--- config.mk ---
export PLATFORM = ihp-sg13g2
export DESIGN_NAME = mc_ctrl_fsm
export DESIGN_NICKNAME = d
export VERILOG_FILES = /design/src/rtl/mc_ctrl_fsm.sv
export SDC_FILE = /design/constraint.sdc
export NUM_CORES = 1
export LEC_CHECK = 0
export BUFFER_PORTS_ARGS = -buffer_cell sg13g2_buf_2
export CAP_MARGIN = 10
export CELL_PAD_IN_SITES_DETAIL_PLACEMENT = 0
export CELL_PAD_IN_SITES_GLOBAL_PLACEMENT = 2
export CORE_AREA = 18 18 102 105
export CTS_BUF_LIST = sg13g2_buf_8 sg13g2_buf_16
export CTS_CLUSTER_DIAMETER = 80
export DETAILED_ROUTE_END_ITERATION = 6
export DIE_AREA = 0 0 120 123
export PLACE_DENSITY_LB_ADDON = 0.1
export SETUP_SLACK_MARGIN = 0.02
export SYNTH_ARGS = -nofsm -noshare
export SYNTH_HDL_FRONTEND = slang
export SYNTH_SLANG_ARGS = --single-unit
--- constraint.sdc ---
create_clock -name clk -period 2.5 [get_ports clk]
set_input_delay 0.125 -clock clk [delete_from_list [all_inputs] [get_ports clk]]
set_output_delay 0.125 -clock clk [all_outputs]
set_load 0.005 [all_outputs]
--- src/rtl/mc_ctrl_fsm.sv ---
// Multicycle MIPS control FSM: decodes IR, sequences IF/ID/EXE/MEM/WB,
// drives datapath strobes and the 3-bit alu_ctr for the ALU decoder.
module mc_ctrl_fsm #(
    parameter int unsigned TO_CYC = 255
) (
    input  logic        clk,
    input  logic        rst_n,
    input  logic [31:0] instr,
    input  logic        mem_ready,
    input  logic        alu_zero,
    input  logic        alu_ov,
    output logic [2:0]  alu_ctr,
    output logic        alu_src_a,
    output logic [1:0]  alu_src_b,
    output logic        ext_op,
    output logic        pc_wr,
    output logic [1:0]  pc_src,
    output logic        ir_wr,
    output logic        iord,
    output logic        mem_req,
    output logic        mem_we,
    output logic        reg_wr,
    output logic        reg_dst,
    output logic        mem_to_reg,
    output logic        ov_trap,
    output logic        illegal_op,
    output logic        mem_err,
    output logic [3:0]  state
);

    typedef enum logic [3:0] {
        S_IF  = 4'd0,
        S_ID  = 4'd1,
        S_EXE = 4'd2,
        S_WB  = 4'd3,
        S_MA  = 4'd4,
        S_MEM = 4'd5,
        S_LWB = 4'd6,
        S_BR  = 4'd7
    } state_e;

    localparam logic [7:0] TO_LIM = 8'(TO_CYC);

    state_e     state_q, state_d;
    logic [7:0] cnt_q, cnt_d;
    logic       ov_q, ov_d;

    logic [5:0] opc, fn;
    logic       is_r, r_ok, is_addiu, is_ori, is_lw, is_sw, is_beq, is_j;
    logic       ovf_fn;
    logic [2:0] ctr_r;
    logic       waiting, timeout;
    logic       unused_bits;

    assign opc = instr[31:26];
    assign fn  = instr[5:0];
    assign unused_bits = ^instr[25:6];

    assign is_r     = (opc == 6'h00);
    assign is_addiu = (opc == 6'h09);
    assign is_ori   = (opc == 6'h0D);
    assign is_lw    = (opc == 6'h23);
    assign is_sw    = (opc == 6'h2B);
    assign is_beq   = (opc == 6'h04);
    assign is_j     = (opc == 6'h02);
    assign ovf_fn   = is_r && (fn == 6'h20 || fn == 6'h22);

    always_comb begin
        ctr_r = 3'b000;
        r_ok  = 1'b1;
        unique case (fn)
            6'h21:   ctr_r = 3'b000;
            6'h20:   ctr_r = 3'b001;
            6'h25:   ctr_r = 3'b010;
            6'h23:   ctr_r = 3'b100;
            6'h22:   ctr_r = 3'b101;
            6'h2B:   ctr_r = 3'b110;
            6'h2A:   ctr_r = 3'b111;
            default: r_ok  = 1'b0;
        endcase
    end

    // Wait-state counter only runs while a memory access is stalled.
    assign waiting = (state_q == S_IF || state_q == S_MEM) && !mem_ready;
    assign timeout = waiting && (cnt_q == TO_LIM);

    logic [2:0] ctr_c;
    logic       sa_c, ext_c, pcw_c, irw_c, iord_c, req_c, we_c;
    logic [1:0] sb_c, pcs_c;
    logic       rw_c, rd_c, m2r_c, ovt_c, ill_c, merr_c;

    always_comb begin
        state_d = state_q;
        cnt_d   = (waiting && !timeout) ? cnt_q + 8'd1 : 8'd0;
        ov_d    = ov_q;
        ctr_c   = 3'b000;
        sa_c    = 1'b0;
        sb_c    = 2'b00;
        ext_c   = 1'b0;
        pcw_c   = 1'b0;
        pcs_c   = 2'b00;
        irw_c   = 1'b0;
        iord_c  = 1'b0;
        req_c   = 1'b0;
        we_c    = 1'b0;
        rw_c    = 1'b0;
        rd_c    = 1'b0;
        m2r_c   = 1'b0;
        ovt_c   = 1'b0;
        ill_c   = 1'b0;
        merr_c  = 1'b0;
        unique case (state_q)
            S_IF: begin
                req_c = 1'b1;
                sb_c  = 2'b01;
                if (mem_ready) begin
                    irw_c   = 1'b1;
                    pcw_c   = 1'b1;
                    state_d = S_ID;
                end else if (timeout) begin
                    merr_c = 1'b1;
                end
            end
            S_ID: begin
                sb_c  = 2'b11;
                ext_c = 1'b1;
                if ((is_r && r_ok) || is_addiu || is_ori) begin
                    state_d = S_EXE;
                end else if (is_lw || is_sw) begin
                    state_d = S_MA;
                end else if (is_beq) begin
                    state_d = S_BR;
                end else if (is_j) begin
                    pcw_c   = 1'b1;
                    pcs_c   = 2'b10;
                    state_d = S_IF;
                end else begin
                    ill_c   = 1'b1;
                    state_d = S_IF;
                end
            end
            S_EXE: begin
                sa_c = 1'b1;
                if (is_r) begin
                    ctr_c = ctr_r;
                end else if (is_ori) begin
                    sb_c  = 2'b10;
                    ctr_c = 3'b010;
                end else begin
                    sb_c  = 2'b10;
                    ext_c = 1'b1;
                end
                ov_d    = alu_ov && ovf_fn;
                state_d = S_WB;
            end
            S_WB: begin
                rw_c    = !ov_q;
                rd_c    = is_r;
                ovt_c   = ov_q;
                ov_d    = 1'b0;
                state_d = S_IF;
            end
            S_MA: begin
                sa_c    = 1'b1;
                sb_c    = 2'b10;
                ext_c   = 1'b1;
                state_d = S_MEM;
            end
            S_MEM: begin
                req_c  = 1'b1;
                iord_c = 1'b1;
                we_c   = is_sw && !timeout;
                if (mem_ready) begin
                    state_d = is_lw ? S_LWB : S_IF;
                end else if (timeout) begin
                    merr_c  = 1'b1;
                    state_d = S_IF;
                end
            end
            S_LWB: begin
                rw_c    = 1'b1;
                m2r_c   = 1'b1;
                state_d = S_IF;
            end
            S_BR: begin
                sa_c    = 1'b1;
                ctr_c   = 3'b100;
                pcs_c   = 2'b01;
                pcw_c   = alu_zero;
                state_d = S_IF;
            end
            default: state_d = S_IF;
        endcase
    end

    always_ff @(posedge clk) begin
        if (!rst_n) begin
            state_q <= S_IF;
            cnt_q   <= 8'd0;
            ov_q    <= 1'b0;
        end else begin
            state_q <= state_d;
            cnt_q   <= cnt_d;
            ov_q    <= ov_d;
        end
    end

    // Reset cycle must never strobe the datapath, even mid-access.
    assign alu_ctr    = rst_n ? ctr_c : 3'b000;
    assign alu_src_a  = rst_n && sa_c;
    assign alu_src_b  = rst_n ? sb_c : 2'b00;
    assign ext_op     = rst_n && ext_c;
    assign pc_wr      = rst_n && pcw_c;
    assign pc_src     = rst_n ? pcs_c : 2'b00;
    assign ir_wr      = rst_n && irw_c;
    assign iord       = rst_n && iord_c;
    assign mem_req    = rst_n && req_c;
    assign mem_we     = rst_n && we_c;
    assign reg_wr     = rst_n && rw_c;
    assign reg_dst    = rst_n && rd_c;
    assign mem_to_reg = rst_n && m2r_c;
    assign ov_trap    = rst_n && ovt_c;
    assign illegal_op = rst_n && ill_c;
    assign mem_err    = rst_n && merr_c;
    assign state      = state_q;

endmodule
--- ihp-sg13g2_excerpts/config.mk ---
# From ihp-sg13g2/config.mk (excerpt)
# A value set with ?= is a default, which the design's own settings replace.
export DONT_USE_CELLS += \
sg13g2_lgcp_1 \
sg13g2_sighold \
sg13g2_slgcp_1 \
sg13g2_dfrbp_2
export MIN_ROUTING_LAYER    ?= Metal2
export MAX_ROUTING_LAYER    ?= Metal5
--- ihp-sg13g2_excerpts/tech.lef ---
# From ihp-sg13g2/lef/sg13g2_tech.lef (excerpt)
LAYER Metal1
  TYPE ROUTING ;
  DIRECTION HORIZONTAL ;
  PITCH 0.42 ;
  WIDTH 0.16 ;
END Metal1
LAYER Metal2
  TYPE ROUTING ;
  DIRECTION VERTICAL ;
  PITCH 0.48 ;
  WIDTH 0.20 ;
END Metal2
LAYER Metal3
  TYPE ROUTING ;
  DIRECTION HORIZONTAL ;
  PITCH 0.42 ;
  WIDTH 0.20 ;
END Metal3
LAYER Metal4
  TYPE ROUTING ;
  DIRECTION VERTICAL ;
  PITCH 0.48 ;
  WIDTH 0.20 ;
END Metal4
LAYER Metal5
  TYPE ROUTING ;
  DIRECTION HORIZONTAL ;
  PITCH 0.42 ;
  WIDTH 0.20 ;
END Metal5
# From ihp-sg13g2/lef/sg13g2_stdcell.lef (excerpt)
SITE CoreSite
  CLASS CORE ;
  SIZE 0.48 BY 3.78 ;
END CoreSite
--- ihp-sg13g2_excerpts/setRC.tcl ---
# From ihp-sg13g2/setRC.tcl (excerpt)
# kohm/um and pF/um, for estimates until the routed wires are extracted.
set_layer_rc -layer Metal2 -resistance 2.53519E-03 -capacitance 1.69121E-04
set_layer_rc -layer Metal3 -resistance 1.54329E-03 -capacitance 1.82832E-04
set_layer_rc -layer Metal4 -resistance 6.31424E-04 -capacitance 1.66454E-04
set_layer_rc -layer Metal5 -resistance 6.84051E-04 -capacitance 8.57431E-05
set_wire_rc -signal -resistance 2.07259E-03 -capacitance 1.73072E-04
set_wire_rc -clock -resistance 2.48603E-03 -capacitance 1.44812E-04
--- ihp-sg13g2_excerpts/cells.lib ---
/* An excerpt, not the whole library; the values are those that the flow read. It holds, for a
   selection of cell families, the type with the most instances after synthesis of run 1. Some cells
   of the worst setup path after layout of run 1 are included. Some of that path's arcs have their
   delay table, with only the index points near the path's slews and loads. Further tables are
   examples, with their first few index points only. Everything else is left out. */
/* ihp-sg13g2/lib/sg13g2_stdcell_typ_1p20V_25C.lib */
library (sg13g2_stdcell_typ_1p20V_25C) {
  delay_model : table_lookup;
  capacitive_load_unit (1,pf);
  leakage_power_unit : "1pW";
  time_unit : "1ns";
  voltage_unit : "1V";
  input_threshold_pct_fall : 50;
  input_threshold_pct_rise : 50;
  nom_temperature : 25;
  nom_voltage : 1.2;
  output_threshold_pct_fall : 50;
  output_threshold_pct_rise : 50;
  slew_lower_threshold_pct_fall : 20;
  slew_lower_threshold_pct_rise : 20;
  slew_upper_threshold_pct_fall : 80;
  slew_upper_threshold_pct_rise : 80;
  operating_conditions (sg13g2_stdcell_typ_1p20V_25C) {
    process : 1;
    temperature : 25;
    voltage : 1.2;
  }
  lu_table_template (TIMING_DELAY_7x7ds1) {
    variable_1 : input_net_transition;
    variable_2 : total_output_net_capacitance;
  }
  power_lut_template (passive_POWER_7x1ds1) {
    variable_1 : input_transition_time;
  }
  cell (sg13g2_and2_1) {
    area : 9.072;
    pin (X) {
      direction : "output";
      function : "(A*B)";
      timing () {
        related_pin : "A";
        timing_sense : positive_unate;
        timing_type : combinational;
        cell_rise (TIMING_DELAY_7x7ds1) {
          index_1 ("0.174, 0.3294");
          index_2 ("0.001, 0.0234, 0.039");
          values ( \
            "0.119611, 0.190195, 0.234048", \
            "0.149466, 0.222967, 0.266575" \
          );
        }
      }
    }
    pin (A) {
      direction : "input";
      capacitance : 0.00254256;
      rise_capacitance : 0.00254437;
      fall_capacitance : 0.00254074;
    }
    pin (B) {
      direction : "input";
      capacitance : 0.00253612;
      rise_capacitance : 0.0025895;
      fall_capacitance : 0.00248274;
    }
  }
  cell (sg13g2_and3_1) {
    area : 12.7008;
    pin (X) {
      direction : "output";
      function : "(A*B*C)";
      timing () {
        related_pin : "C";
        timing_sense : positive_unate;
        timing_type : combinational;
        cell_rise (TIMING_DELAY_7x7ds1) {
          index_1 ("0.0186, 0.0966");
          index_2 ("0.001, 0.0234, 0.039");
          values ( \
            "0.102966, 0.178324, 0.22243", \
            "0.132, 0.208011, 0.252019" \
          );
        }
      }
    }
    pin (A) {
      direction : "input";
      capacitance : 0.00253572;
      rise_capacitance : 0.0025286;
      fall_capacitance : 0.00254283;
    }
    pin (B) {
      direction : "input";
      capacitance : 0.00251441;
      rise_capacitance : 0.00255653;
      fall_capacitance : 0.00247229;
    }
    pin (C) {
      direction : "input";
      capacitance : 0.00252248;
      rise_capacitance : 0.00257661;
      fall_capacitance : 0.00246835;
    }
  }
  cell (sg13g2_buf_2) {
    area : 9.072;
    pin (X) {
      direction : "output";
      function : "A";
      timing () {
        related_pin : "A";
        timing_sense : positive_unate;
        timing_type : combinational;
        cell_rise (TIMING_DELAY_7x7ds1) {
          index_1 ("0.0186, 0.0966");
          index_2 ("0.001, 0.0468");
          values ( \
            "0.0560683, 0.126202", \
            "0.0935084, 0.164723" \
          );
        }
      }
    }
    pin (A) {
      direction : "input";
      capacitance : 0.00261926;
      rise_capacitance : 0.002663;
      fall_capacitance : 0.00257552;
    }
  }
  cell (sg13g2_dfrbpq_1) {
    area : 48.9888;
    cell_leakage_power : 510.516;
    pin (Q) {
      direction : "output";
      function : "IQ";
    }
    pin (CLK) {
      direction : "input";
      capacitance : 0.00276968;
      rise_capacitance : 0.00296935;
      fall_capacitance : 0.00253673;
      internal_power () {
        rise_power (passive_POWER_7x1ds1) {
          index_1 ("0.0186, 0.0966, 0.174");
          values ( \
            "0.0110468, 0.0106605, 0.0106869" \
          );
        }
      }
    }
    pin (D) {
      direction : "input";
      capacitance : 0.00141962;
      rise_capacitance : 0.00140953;
      fall_capacitance : 0.00142972;
    }
    pin (RESET_B) {
      direction : "input";
      capacitance : 0.00508666;
      rise_capacitance : 0.00509659;
      fall_capacitance : 0.00507838;
    }
    ff (IQ,IQN) {
      clear : "RESET_B'";
      clocked_on : "CLK";
      next_state : "D";
    }
  }
  cell (sg13g2_inv_1) {
    area : 5.4432;
    cell_leakage_power : 63.0032;
    pin (Y) {
      direction : "output";
      function : "!(A)";
    }
    pin (A) {
      direction : "input";
      capacitance : 0.00286745;
      rise_capacitance : 0.0029192;
      fall_capacitance : 0.00281571;
    }
  }
  cell (sg13g2_nand4_1) {
    area : 10.8864;
    pin (Y) {
      direction : "output";
      function : "!(A*B*C*D)";
      timing () {
        related_pin : "D";
        timing_sense : negative_unate;
        timing_type : combinational;
        cell_fall (TIMING_DELAY_7x7ds1) {
          index_1 ("0.0186, 0.0966, 0.174");
          index_2 ("0.001, 0.0234");
          values ( \
            "0.0829563, 0.26089", \
            "0.108794, 0.289985", \
            "0.1265, 0.313436" \
          );
        }
      }
    }
    pin (A) {
      direction : "input";
      capacitance : 0.00287103;
      rise_capacitance : 0.00290247;
      fall_capacitance : 0.00283958;
    }
    pin (B) {
      direction : "input";
      capacitance : 0.00301034;
      rise_capacitance : 0.00310698;
      fall_capacitance : 0.00291369;
    }
    pin (C) {
      direction : "input";
      capacitance : 0.00302907;
      rise_capacitance : 0.00313842;
      fall_capacitance : 0.00291972;
    }
    pin (D) {
      direction : "input";
      capacitance : 0.00299934;
      rise_capacitance : 0.00312127;
      fall_capacitance : 0.00287742;
    }
  }
  cell (sg13g2_nor2_1) {
    area : 7.2576;
    cell_leakage_power : 82.9235;
    pin (Y) {
      direction : "output";
      function : "!(A+B)";
    }
    pin (A) {
      direction : "input";
      capacitance : 0.00304068;
      rise_capacitance : 0.00301218;
      fall_capacitance : 0.00306918;
    }
    pin (B) {
      direction : "input";
      capacitance : 0.00291906;
      rise_capacitance : 0.00299277;
      fall_capacitance : 0.00284534;
    }
  }
  cell (sg13g2_nor3_1) {
    area : 9.072;
    pin (Y) {
      direction : "output";
      function : "!(A+B+C)";
      timing () {
        related_pin : "B";
        timing_sense : negative_unate;
        timing_type : combinational;
        cell_rise (TIMING_DELAY_7x7ds1) {
          index_1 ("0.0966, 0.174");
          index_2 ("0.001, 0.0234");
          values ( \
            "0.0964829, 0.298894", \
            "0.112423, 0.325133" \
          );
        }
      }
    }
    pin (A) {
      direction : "input";
      capacitance : 0.00301098;
      rise_capacitance : 0.00297013;
      fall_capacitance : 0.00305182;
    }
    pin (B) {
      direction : "input";
      capacitance : 0.00302226;
      rise_capacitance : 0.00301265;
      fall_capacitance : 0.00303188;
    }
    pin (C) {
      direction : "input";
      capacitance : 0.00289876;
      rise_capacitance : 0.00297618;
      fall_capacitance : 0.00282134;
    }
  }
}
# --- Word level (Yosys, flattened, before mapping) ---
# Index checks and enable logic that the tools add are counted.
totals:
  elab_cells: 114
  n_memories: 0
  rom_bits: 0
  input_bits: 37
  ff_bits: 13
  ramBits: 0
  latch_bits: 0
classes:
  reduce_logical: 37
  addsub: 1
  n_eq_ne: 23
  n_bitwise: 0
  order_cmp: 0
  shifts: 0
  multipliers: 0
  mux: 50
  div_mod_pow: 0
op_table:
  columns: ["operator", "n"]
  rows:
  - ["6-bit == test, second input constant", 9]
  - ["1-bit 2-to-1 mux", 24]
  - ["1-bit logical AND", 20]
  - ["4-bit case mux with 5 select lines", 1]
  - ["3-bit 2-to-1 mux", 6]
  - ["3-bit case mux with 6 select lines", 1]
  - ["4-bit by 3-bit == test with 1-bit output, second input constant", 4]
  - ["2-bit 2-to-1 mux", 8]
  - ["6-bit by 4-bit == test with 1-bit output, second input constant", 2]
  - ["4-bit 2-to-1 mux", 3]
  - ["8-bit by 1-bit adder with 8-bit output, second input constant", 1]
  - ["4-bit by 2-bit == test with 1-bit output, second input constant", 2]
  - ["8-bit == test, second input constant", 1]
  - ["2-bit case mux with 4 select lines", 1]
  - ["7-bit OR reduction", 1]
  - ["6-bit by 2-bit == test with 1-bit output, second input constant", 1]
  - ["6-bit by 3-bit == test with 1-bit output, second input constant", 1]
  - ["6-bit zero test", 1]
  - ["1-bit case mux with 2 select lines", 3]
  - ["3-bit case mux with 2 select lines", 1]
  - ["1-bit logical OR", 5]
  - ["4-bit by 1-bit == test with 1-bit output, second input constant", 1]
  - ["4-bit zero test", 1]
  - ["2-bit case mux with 2 select lines", 1]
  - ["8 further kinds", 12]

# --- Depth between registers and ports, before layout ---
# Gate-level depths: netlist of run 1.
logic_depth:
  depth_word: 9
  mapped_depth: 6
  mapped_depth_nobuf: 5

# --- Worst setup path before layout of run 1 ---
# OpenSTA, ideal clock, no wires.
synth_path:
  path_kind: "input -> output"
  startpoint: "input instr[26]"
  endpoint: "output alu_ctr[0]"
  stages: 5
  arrival_ns: 0.832
  required_time_ns: 2.375
  setup_slack_ns: 1.543
  path_cell_list: "nor4_2 > and2_1 > and3_1 > nand4_1 > nor3_1"
synth_via:
  elab_chain_cells: 4
synth_lines:
  columns: ["item", "line_no", "text"]
  rows:
  - ["from (decl)", "8", "input logic [31:0] instr,"]
  - ["6-bit zero test", "59", "assign is_r = (opc == 6'h00);"]
  - ["3-bit 2-to-1 mux", "144", "if (is_r) begin"]
  - ["3-bit case mux with 2 select lines", "112", "unique case (state_q)"]
  - ["3-bit 2-to-1 mux", "209", "assign alu_ctr = rst_n ? ctr_c : 3'b000;"]
  - ["to (decl)", "12", "output logic [2:0] alu_ctr,"]
# Every way passes these cells.

# --- Worst setup path after layout of run 1 ---
# Ends and elaborated chain as after synthesis.

# --- Cells and area after synthesis of run 1, for the excerpt's cell types ---
synth_cell_usage:
  columns: ["cell", "n", "total_area_um2"]
  rows:
  - ["nor2_1", 20, 145.2]
  - ["dfrbpq_1", 12, 587.9]
  - ["inv_1", 12, 65.3]
  - ["nor3_1", 9, 81.6]
  - ["nand4_1", 6, 65.3]
  - ["and2_1", 4, 36.3]
  - ["and3_1", 3, 38.1]
  - ["buf_2", 1, 9.1]
  - ["other types (22)", 84, 874.5]
  - ["all cells", 151, 1903.2]

# --- Worst setup path after layout of run 1, arc by arc ---
# Loads are pin plus wire capacitance. Wire resistance can move a delay away from a plain table lookup.
layout_launch:
  path_kind: "input -> output"
  port_arrival_ns: 0.1250
layout_arcs:
  columns: ["cell", "arc", "edge_in_out", "wire_delay_in_ns", "input_slew_ns", "load_pF", "cell_delay_ns"]
  rows:
  - ["buf_2", "A -> X", "fall -> fall", 0.0000, 0.0001, 0.0149, 0.0710]
  - ["nor4_2", "A -> Y", "fall -> rise", 0.0001, 0.0342, 0.0226, 0.2458]
  - ["and2_1", "A -> X", "rise -> rise", 0.0000, 0.2396, 0.0132, 0.1712]
  - ["and3_1", "C -> X", "rise -> rise", 0.0001, 0.0690, 0.0101, 0.1526]
  - ["nand4_1", "D -> Y", "rise -> fall", 0.0001, 0.0595, 0.0084, 0.1555]
  - ["nor3_1", "B -> Y", "fall -> rise", 0.0001, 0.1387, 0.0036, 0.1296]
  - ["buf_2", "A -> X", "rise -> rise", 0.0000, 0.0953, 0.0084, 0.1044]
layout_capture:
  arrival_ns: 1.1555
  required_time_ns: 2.3750
  setup_slack_ns: 1.2195

==> flow_summary_export.csv, run 1 <==
group,metric,value,unit
drt,drt_iter0_drc,44,
logic_synthesis,ys_seq_elements,12,
cts,clockRootBuffer,"buf_8",
pwr,seqPwrFrac,53.9,%
outcome,run_status,"finished, final reports clean",
job,drv_cap,0,
cts,cts_resized,0,
die,die_height,123,um
drt,wl_metal4,10,um
timing,tns,0,ns
cts,htreeDepth,1,
global_routing,grt_pass1_wl,7660,um
global_routing,grt_use_total,4.56,%
worst_setup_path,path_max_fanout,4,
logic_synthesis,ys_seq_area_share,30.9,%
global_routing,grt_max_degree,9,
worst_setup_path,critPathArrivalTime,1.16,ns
pwr,p_int,402,uW
timing,slew_violations,0,
global_routing,grt_pass1_vias,1208,
cts,cts_setup_buffers,0,
drt,vias_per_cell,5.44,
worst_hold_path,hold_path_class,"primary input to register",
placement,gp_congestion,0.516,
drt,wl_per_cell,22.8,um
pwr,p_leak,287,nW
placement,pre_cts_ws,1.21,ns
die,core_area,6950,um2
timing,rsz0062_at_grt,"no",
drt,dr_total_vias,1104,
cts,clk_latency,0.13,ns
finish,final-instance-count-excl-fill,203,
pwr,switchingPower,110,uW
global_routing,antenna_found_initial,0,
cts,cts_hold_buf,0,
worst_setup_path,worst_setup_path_end_kind,"output port",
finish,final_cell_mix,"buf_2 (39), nor2_1 (20), inv_1 (12), dfrbpq_1 (12), tiehi (12)",
timing,finalSetupViolCount,0,
cts,clkSinkCount,12,
timing,finalHoldViolations,0,
logic_synthesis,synthCells,151,
logic_synthesis,ys.flop_type,"dfrbpq_1",
timing,setup_slack,1.22,ns
timing,relSlewSlack,89.1,%
drt,wl_metal2,2630,um
worst_setup_path,required,2.38,ns
logic_synthesis,synth_top_area_share,30.9,%
die,tap_cells,0,
finish,final_common_cell,"buf_2",
die,num_rows,22,
logic_synthesis,synth_area,1900,um2
timing,drv_fanout,0,
die,io-pin-count,61,
pwr,p_comb_share,19.6,%
pwr,switching_share,21.4,%
logic_synthesis,yosysTopAreaCell,"dfrbpq_1",
die,start_util,27.4,%
drt,ant_nets,0,
cts,clk_pin_slew_worst_paths,0.03,ns
drt,drt-total-wl,4630,um
worst_setup_path,criticalPathCategory,"primary input to output port",
drt,drc,0,
finish,area_growth,23.9,%
pwr,power.density,217,nW/um2
cts,cts_buffers,3,
finish,drive_gt1_share,21.7,%
logic_synthesis,ys_top_cells_by_area,"dfrbpq_1 (31%), nor2_1 (7.6%), xor2_1 (4.6%)",
die,die_area,14800,um2
pwr,clkPwrFrac,26.5,%
timing,worstMarginPinSlew,0.275,ns
finish,utilization,34.0,%
timing,min_period,1.28,ns
timing,fmax,781,MHz
global_routing,grt_overflow_total,0,
cts,cts_buffer_depth,2,
finish,fillCellCount,508,
finish,fin_nets,242,
logic_synthesis,synth.distinct_cells,30,
timing,clock-skew-final,0.00208,ns
drt,dr.pass1.iters,4,
logic_synthesis,synth.avg_cell_area,12.6,um2
cts,cts_tree,"done",
logic_synthesis,yosysWarningCount,1,
placement,io_buffers,39,
finish,antenna_cells,0,
timing,post-route-period-util,51.2,%
drt,route.metal3.wl,2000,um
pwr,irDropWorstVdd,1.46,mV
worst_setup_path,cp-start-kind,"primary input",
placement,hpwl,3970,um
die,die_w,120,um
placement,dp.cells,200,
==> metrics by stage <==
| step | hold slack (ns) | area, um2 | power, mW |
|---|---|---|---|
| after global placement | 0.317 | 2290 | 0.379 |
| after global routing | 0.221 | 2360 | 0.538 |
| final | 0.196 | 2360 | 0.511 |
| after detailed placement | 0.321 | 2290 | 0.379 |
| after floorplan | 0.211 | 1980 | 0.345 |
| after CTS | 0.202 | 2360 | 0.516 |
==> cell usage after synthesis (2+ instances only) <==
cell      number
a21oi_1        9
nor2_1        20
xor2_1         6
o21ai_1        8
a21o_1         3
nor3_1         9
nand4_1        6
inv_1         12
xnor2_1        2
or2_1          3
nand2_1       11
nand2b_1       8
dfrbpq_1      12
nand3_1        7
nand3b_1       3
buf_8          2
nor2b_1        9
and2_1         4
and3_1         3
a22oi_1        2
nor4_1         3
==> sequential cells by signal (all words and copies together) (netlist names) <==
name and cells:
cnt_q 8, state 3, ov_q 1
==> area by class of cell <==
cell class | instances | area (um2) | area share, %
tie cells | 13 | 94.3 | 4.00
flip-flops and latches | 12 | 588 | 24.9
repair buffers | 43 | 383 | 16.2
clock buffers | 3 | 70.8 | 3.00
inverters | 12 | 65.3 | 2.77
multi-input cells | 120 | 1160 | 49.1
==> final timing paths <==
check | from | to | slack (ns) | cells after the start
max | instr[26] | alu_ctr[0] | 1.22 | 7
min | rst_n | state[1] | 0.20 | 3
max reg2reg | state[0] | state[0] | 1.33 | 6
min reg2reg | cnt_q[0] | cnt_q[0] | 0.33 | 1
==> critical path, cell delays in order <==
cell	delay, ns
buf_2	0.07
nor4_2	0.25
and2_1	0.17
and3_1	0.15
nand4_1	0.16
nor3_1	0.13
buf_2	0.10
==> power by group through the flow <==
stage	Sequential [mW]	Combinational, mW	Clock [mW]
2_1_floorplan	0.275	0.0696	0
3_3_place_gp	0.278	0.101	0
3_5_place_dp	0.278	0.101	0
4_1_cts	0.276	0.102	0.139
5_1_grt	0.276	0.114	0.148
6_report	0.276	0.100	0.136
==> logic make-up after synthesis <==
family                    after synthesis  synth area share, %
and+or+nand+nor                        89                 42.5
AOI/OAI and AO/OA                      22                 11.2
buffers and inverters                  17                 7.53
DFF                                    12                 30.9
xor gates and xnor gates                8                 6.10
other                                   2                0.763
muxes                                   1                0.953
==> layer usage <==
metal / global-route usage (%) / part of all wire, %
Metal5: 0 / 0
Metal4: 0 / 0.22
Metal3: 7.16 / 43
Metal2: 11.5 / 57
(Power assumes the default switching activity.)
==> inputs of run 2 (changes only) <==
--- a/config.mk
+++ b/config.mk
@@ -9,11 +9,11 @@
 export CAP_MARGIN = 10
 export CELL_PAD_IN_SITES_DETAIL_PLACEMENT = 0
 export CELL_PAD_IN_SITES_GLOBAL_PLACEMENT = 2
-export CORE_AREA = 18 18 102 105
+export CORE_AREA = 18 18 109 112
 export CTS_BUF_LIST = sg13g2_buf_8 sg13g2_buf_16
 export CTS_CLUSTER_DIAMETER = 80
 export DETAILED_ROUTE_END_ITERATION = 6
-export DIE_AREA = 0 0 120 123
+export DIE_AREA = 0 0 127 130
 export PLACE_DENSITY_LB_ADDON = 0.1
 export SETUP_SLACK_MARGIN = 0.02
 export SYNTH_ARGS = -nofsm -noshare
==> constraint.sdc (replaced) <==
create_clock -name clk -period 1.1 [get_ports clk]
set_input_delay 0.055 -clock clk [delete_from_list [all_inputs] [get_ports clk]]
set_output_delay 0.055 -clock clk [all_outputs]
set_load 0.005 [all_outputs]
==> run 2 against run 1 <==
- register-to-register slack worse by 1.2 ns
- cell area rose by 14%
- worst setup slack worse by 1.1 ns
- via count grew 6.9%
- combinational power grew to 3.1 times the previous value
- total power is 140% higher
- global-route usage down 0.15 points
- first-iteration DRC count grew 66%
- clock power increased by 130%
- core utilization is 1.4 points lower
==> flow_summary_export.csv, run 2 (synthesis results as in run 1) <==
group,metric,value,unit
cts,clockRootBuffer,"buf_8",
timing,rsz0062_at_grt,"yes",
cts,cts_tree,"done",
worst_setup_path,criticalPathCategory,"register to output port",
cts,cts_buffers,3,
worst_setup_path,crit_slowest_cell,"dfrbpq_2",
pwr,irDropWorstVdd,5.64,mV
timing,relSlewSlack,90.2,%
global_routing,grt_max_degree,9,
timing,worstMarginPinSlew,0.247,ns
timing,finalHoldViolations,0,
cts,clk_latency,0.13,ns
cts,htreeDepth,1,
worst_setup_path,slowest_delay,0.19,ns
worst_setup_path,timing.critical_path.buf_inv,3,
finish,fin_nets,259,
timing,drv_fanout,0,
outcome,run_status,"finished, final reports clean",
finish,final_cell_mix,"buf_2 (36), nor2_1 (15), buf_1 (15)",
die,die_area,16500,um2
timing,setup_slack,0.0749,ns
worst_setup_path,reg2reg_depth,5,
drt,drc,0,
worst_setup_path,r2r_end,"state[0]",
die,start_util,23.1,%
placement,hpwl,4280,um
die,io-pin-count,61,
die,die_height,130,um
drt,dr.pass1.iters,4,
drt,wl_per_cell,23.3,um
pwr,power.density,466,nW/um2
drt,drt-total-wl,5120,um
finish,area_growth,40.7,%
worst_setup_path,path_common_cell,"buf_8",
worst_setup_path,cpLargestDelayFamily,"simple AND/OR/NAND/NOR gates",
global_routing,grt_pass1_wl,8260,um
worst_setup_path,worstReg2RegStart,"state[2]",
placement,pre_cts_ws,0.0491,ns
worst_setup_path,path_max_fanout,8,
timing,finalSetupViolCount,0,
cts,cts_buffer_depth,2,
worst_hold_path,worstHoldEndpoint,"state[1]",
job,drv_cap,0,
die,num_rows,24,
timing,min_period,1.03,ns
die,core_area,8230,um2
drt,drt_iter0_drc,73,
finish,final_common_cell,"buf_2",
finish,drive_gt1_share,30.0,%
cts,clkSinkCount,12,
timing,clock-skew-final,0.000527,ns
global_routing,grt_pass1_vias,1256,
global_routing,grt_use_total,4.42,%
worst_hold_path,hold_path_class,"primary input to register",
worst_hold_path,worstHoldStart,"rst_n",
placement,io_buffers,39,
worst_hold_path,hold_depth,3,
finish,fillCellCount,592,
global_routing,grt_overflow_total,0,
worst_setup_path,critPathArrivalTime,0.97,ns
die,tap_cells,0,
worst_setup_path,r2r_slack,0.10,ns
drt,ant_nets,0,
die,die_w,127,um
pwr,p_leak,354,nW
timing,hold_ws,0.124,ns
worst_setup_path,cp-start-kind,"register",
cts,clk_pin_slew_worst_paths,0.03,ns
worst_setup_path,worst_setup_path_end_kind,"output port",
finish,largest_register_ffs,8,
finish,utilization,32.5,%
timing,tns,0,ns
cts,cts_hold_buf,0,
timing,slew_violations,0,
placement,gp_congestion,0.502,
drt,vias_per_cell,5.36,
timing,post-route-period-util,93.2,%
finish,antenna_cells,0,
global_routing,antenna_found_initial,0,
finish,top_register,"cnt_q",
timing,fmax,975,MHz
worst_setup_path,required,1.04,ns
worst_setup_path,crit_chain,"buf_8, buf_8, o21ai_1, nand2_1, nor2_2, and2_1, buf_2",
drt,dr_total_vias,1180,
-- run 2: cell types whose count changed in the layout (fill, tap and decap cells not counted), sizes merged --
cell  previous run  this run
buf             46        63
-- run 2: how the worst max path moves through the flow --
stage | to | start | slack (ns) | cells past startpoint
2_1_floorplan | state[0] | state[0] | 0.17 | 6
3_3_place_gp | alu_ctr[0] | instr[26] | 0.08 | 7
3_5_place_dp | alu_ctr[0] | instr[26] | 0.05 | 7
4_1_cts | alu_ctr[0] | state[1] | 0.04 | 5
5_1_grt | alu_ctr[0] | state[2] | 0.01 | 6
6_report | ext_op | state[0] | 0.07 | 7
-- run 2: cell type report --
cell class / count / area [um2] / area share, %
Tie cell: 13 / 94.3 / 3.52
Multi-Input combinational cell: 120 / 1220 / 45.4
Sequential cell: 12 / 593 / 22.2
Timing Repair Buffer: 60 / 639 / 23.8
Inverter: 12 / 65.3 / 2.44
Clock buffer: 3 / 70.8 / 2.64
-- run 2: tightest hold or removal path, stage by stage --
cell and delay [ns]:
buf_2 0.09, nand2b_1 0.05, a21oi_1 0.03
-- run 2: per-stage QoR --
step / power [mW] / cell area, um2 / cells
6_report: 1.25 / 2680 / 220
5_1_grt: 1.32 / 2680 / 220
4_1_cts: 1.22 / 2480 / 215
3_5_place_dp: 0.893 / 2400 / 212
3_3_place_gp: 0.894 / 2400 / 212
2_1_floorplan: 0.783 / 1980 / 162
-- run 2: routing by layer --
metal	vias up	routed length [um]	GRT usage (%)
Metal1	644	-	-
Metal2	532	2970	11.3
Metal3	4	2140	6.79
Metal4	0	12	0
Metal5	-	0	0
-- run 2: report_power, final --
group	internal (mW)	switching [mW]	total [mW]
clock network	0.201	0.108	0.310
registers	0.614	0.0114	0.625
logic	0.157	0.156	0.313
total	0.972	0.275	1.25
-- run 2: repair_timing --
item,in CTS,in global routing
gates cloned,0,0
setup endpoints to repair,4,10
resized for setup,5,24
pin swaps,2,11
endpoints found under the hold margin,0,0
setup buffers,0,5
==> inputs of run 3 (changes only) <==
--- a/config.mk
+++ b/config.mk
@@ -14,6 +14,7 @@
 export CTS_CLUSTER_DIAMETER = 80
 export DETAILED_ROUTE_END_ITERATION = 6
 export DIE_AREA = 0 0 127 130
+export GPL_TIMING_DRIVEN = 0
 export PLACE_DENSITY_LB_ADDON = 0.1
 export SETUP_SLACK_MARGIN = 0.02
 export SYNTH_ARGS = -nofsm -noshare
==> run 3 against run 2 <==
- fmax fell by 3.4%
- final cell count increased by 1.8%
- global-route usage about the same
- first-iteration DRC count rose by 16%
- die area unchanged
- register-to-register slack about the same
- flip-flop and latch count unchanged
- critical endpoint is now alu_ctr[0]
==> flow_summary_export.csv, run 3 (synthesis results as in run 1) <==
group,metric,value,unit
outcome,run_status,"finished, final reports clean",
worst_setup_path,worstReg2RegStart,"state[0]",
global_routing,use_metal3,6.62,%
finish,final_area,2750,um2
die,tap_cells,0,
cts,cts_buffers,3,
worst_setup_path,cp-start-kind,"register",
drt,wl_metal2,3010,um
placement,gp_congestion,0.499,
finish,largest_register_ffs,8,
timing,min_period,1.06,ns
timing,worstMarginPinSlew,0.290,ns
global_routing,use_metal4,0,%
global_routing,global_route.peak_usage_layer,"Metal2",
timing,hold_ws,0.151,ns
drt,drt-total-wl,5210,um
drt,drc,0,
drt,dr.pass1.iters,4,
cts,clk_pin_slew_worst_paths,0.03,ns
drt,drt_iter0_drc,85,
die,start_util,23.1,%
timing,rsz0062_at_grt,"yes",
placement,io_buffers,39,
drt,ant_nets,0,
finish,drive_gt1_share,33.5,%
pwr,p_comb_share,28.0,%
die,die_height,130,um
worst_setup_path,crit_chain,"buf_8, buf_16, buf_16, nor2_2, nand4_1, nor3_2, buf_2",
worst_setup_path,crit_slowest_cell,"dfrbpq_2",
drt,dr_total_vias,1184,
pwr,seqPwrFrac,48.4,%
pwr,switchingPower,282,uW
pwr,switching_share,21.9,%
drt,route.metal3.wl,2200,um
timing,relSlewSlack,88.4,%
global_routing,grt_overflow_total,0,
die,num_rows,24,
worst_setup_path,path_common_cell,"buf_16",
global_routing,grt_max_degree,9,
pwr,power,1.29,mW
cts,clockRootBuffer,"buf_8",
worst_setup_path,crit_start,"state[0]",
worst_setup_path,cpLargestDelayFamily,"simple AND/OR/NAND/NOR gates",
global_routing,grt_pass1_vias,1250,
cts,cts_hold_buf,0,
worst_setup_path,path_max_fanout,4,
finish,final_cell_mix,"buf_2 (43), nor2_1 (15), buf_1 (13)",
finish,fillCellCount,588,
worst_setup_path,r2r_end,"state[0]",
timing,finalSetupViolCount,0,
timing,fmax,942,MHz
cts,clkSinkCount,12,
finish,final-instance-count-excl-fill,224,
global_routing,grt.metal2_usage,11.6,%
timing,drv_fanout,0,
timing,slew_violations,0,
worst_setup_path,r2r_slack,0.10,ns
worst_setup_path,reg2reg_depth,9,
worst_hold_path,hold_path_class,"primary input to register",
pwr,irDropWorstVdd,5.00,mV
cts,clk_latency,0.12,ns
placement,hpwl,4280,um
die,die_w,127,um
finish,antenna_cells,0,
timing,post-route-period-util,96.5,%
global_routing,grt_use_total,4.42,%
job,drv_cap,0,
die,core_area,8230,um2
worst_setup_path,crit_path_end,"alu_ctr[0]",
finish,area_growth,44.6,%
worst_hold_path,worstHoldStart,"rst_n",
global_routing,grt_pass1_wl,8190,um
worst_setup_path,criticalPathCategory,"register to output port",
timing,finalHoldViolations,0,
drt,vias_per_cell,5.29,
drt,wl_per_cell,23.3,um
worst_setup_path,required,1.04,ns
pwr,p_leak,350,nW
finish,fin_nets,263,
pwr,clkPwrFrac,23.7,%
timing,clock-skew-final,0.000496,ns
pwr,p_int,1.01,mW
cts,cts_tree,"done",
finish,top_register,"cnt_q",
worst_setup_path,slowest_delay,0.19,ns
finish,final_common_cell,"buf_2",
pwr,power.density,469,nW/um2
worst_setup_path,crit_cells,7,
placement,dp.cells,204,
worst_setup_path,critPathArrivalTime,1.01,ns
drt,wl_metal4,8,um
die,io-pin-count,61,
cts,htreeDepth,1,
cts,cts_buffer_depth,2,
worst_setup_path,worst_setup_path_end_kind,"output port",
placement,place_area,2360,um2
timing,setup_slack,0.0386,ns
placement,pre_cts_ws,-0.112,ns
die,die_area,16500,um2
worst_setup_path,timing.critical_path.buf_inv,4,
global_routing,antenna_found_initial,0,
[run 3: worst min path at each step]
stage               slack (ns)  cells past startpoint          to
finish                    0.15                      3    state[1]
CTS                       0.13                      3    state[1]
detailed placement        0.27                      3    state[1]
floorplan                 0.14                      1  alu_ctr[0]
global route              0.16                      3    state[1]
global placement          0.27                      3    state[1]
[run 3: per-layer routing]
metal	up-vias	share of wire, %
Metal1	651	-
Metal2	529	58
Metal3	4	42
Metal4	0	0.15
Metal5	-	0
[run 3: worst register-to-register path: stages, from the launching register on]
cell and delay (ns):
dfrbpq_2 0.19, buf_8 0.08, buf_16 0.07, buf_16 0.07, o21ai_1 0.11, buf_1 0.09
buf_1 0.06, buf_1 0.06, a21oi_1 0.06, nor3_1 0.08
[run 3: power by group through the flow]
stage | Clock, mW | Combinational (mW) | Sequential (mW)
6_report | 0.305 | 0.361 | 0.624
5_1_grt | 0.340 | 0.400 | 0.626
4_1_cts | 0.319 | 0.304 | 0.624
3_5_place_dp | 0 | 0.261 | 0.628
3_3_place_gp | 0 | 0.257 | 0.627
2_1_floorplan | 0 | 0.158 | 0.625
[run 3: timing repair]
item                                    CTS  global route
gates resized for setup                  19            16
endpoints found under the setup margin   17            13
pin swaps                                 5            11
setup buffers                             7            10
gates cloned                              0             0
[run 3: area by class of cell]
class,instances,area [um2],share of cell area (%)
multi-input combinational,120,1230,44.7
sequential,12,593,21.6
buffer,5,114,4.15
inverter,12,65.3,2.37
clock buffer,3,70.8,2.57
timing repair buffer,59,584,21.2
tie,13,94.3,3.43
[run 3: per-stage QoR]
| stage | setup TNS, ns | util [%] |
|---|---|---|
| CTS | 0 | 31.2 |
| global route | -0.160 | 33.4 |
| global placement | -0.0760 | 28.4 |
| finish | 0 | 33.4 |
| floorplan | 0 | - |
| detailed placement | -0.516 | 28.7 |
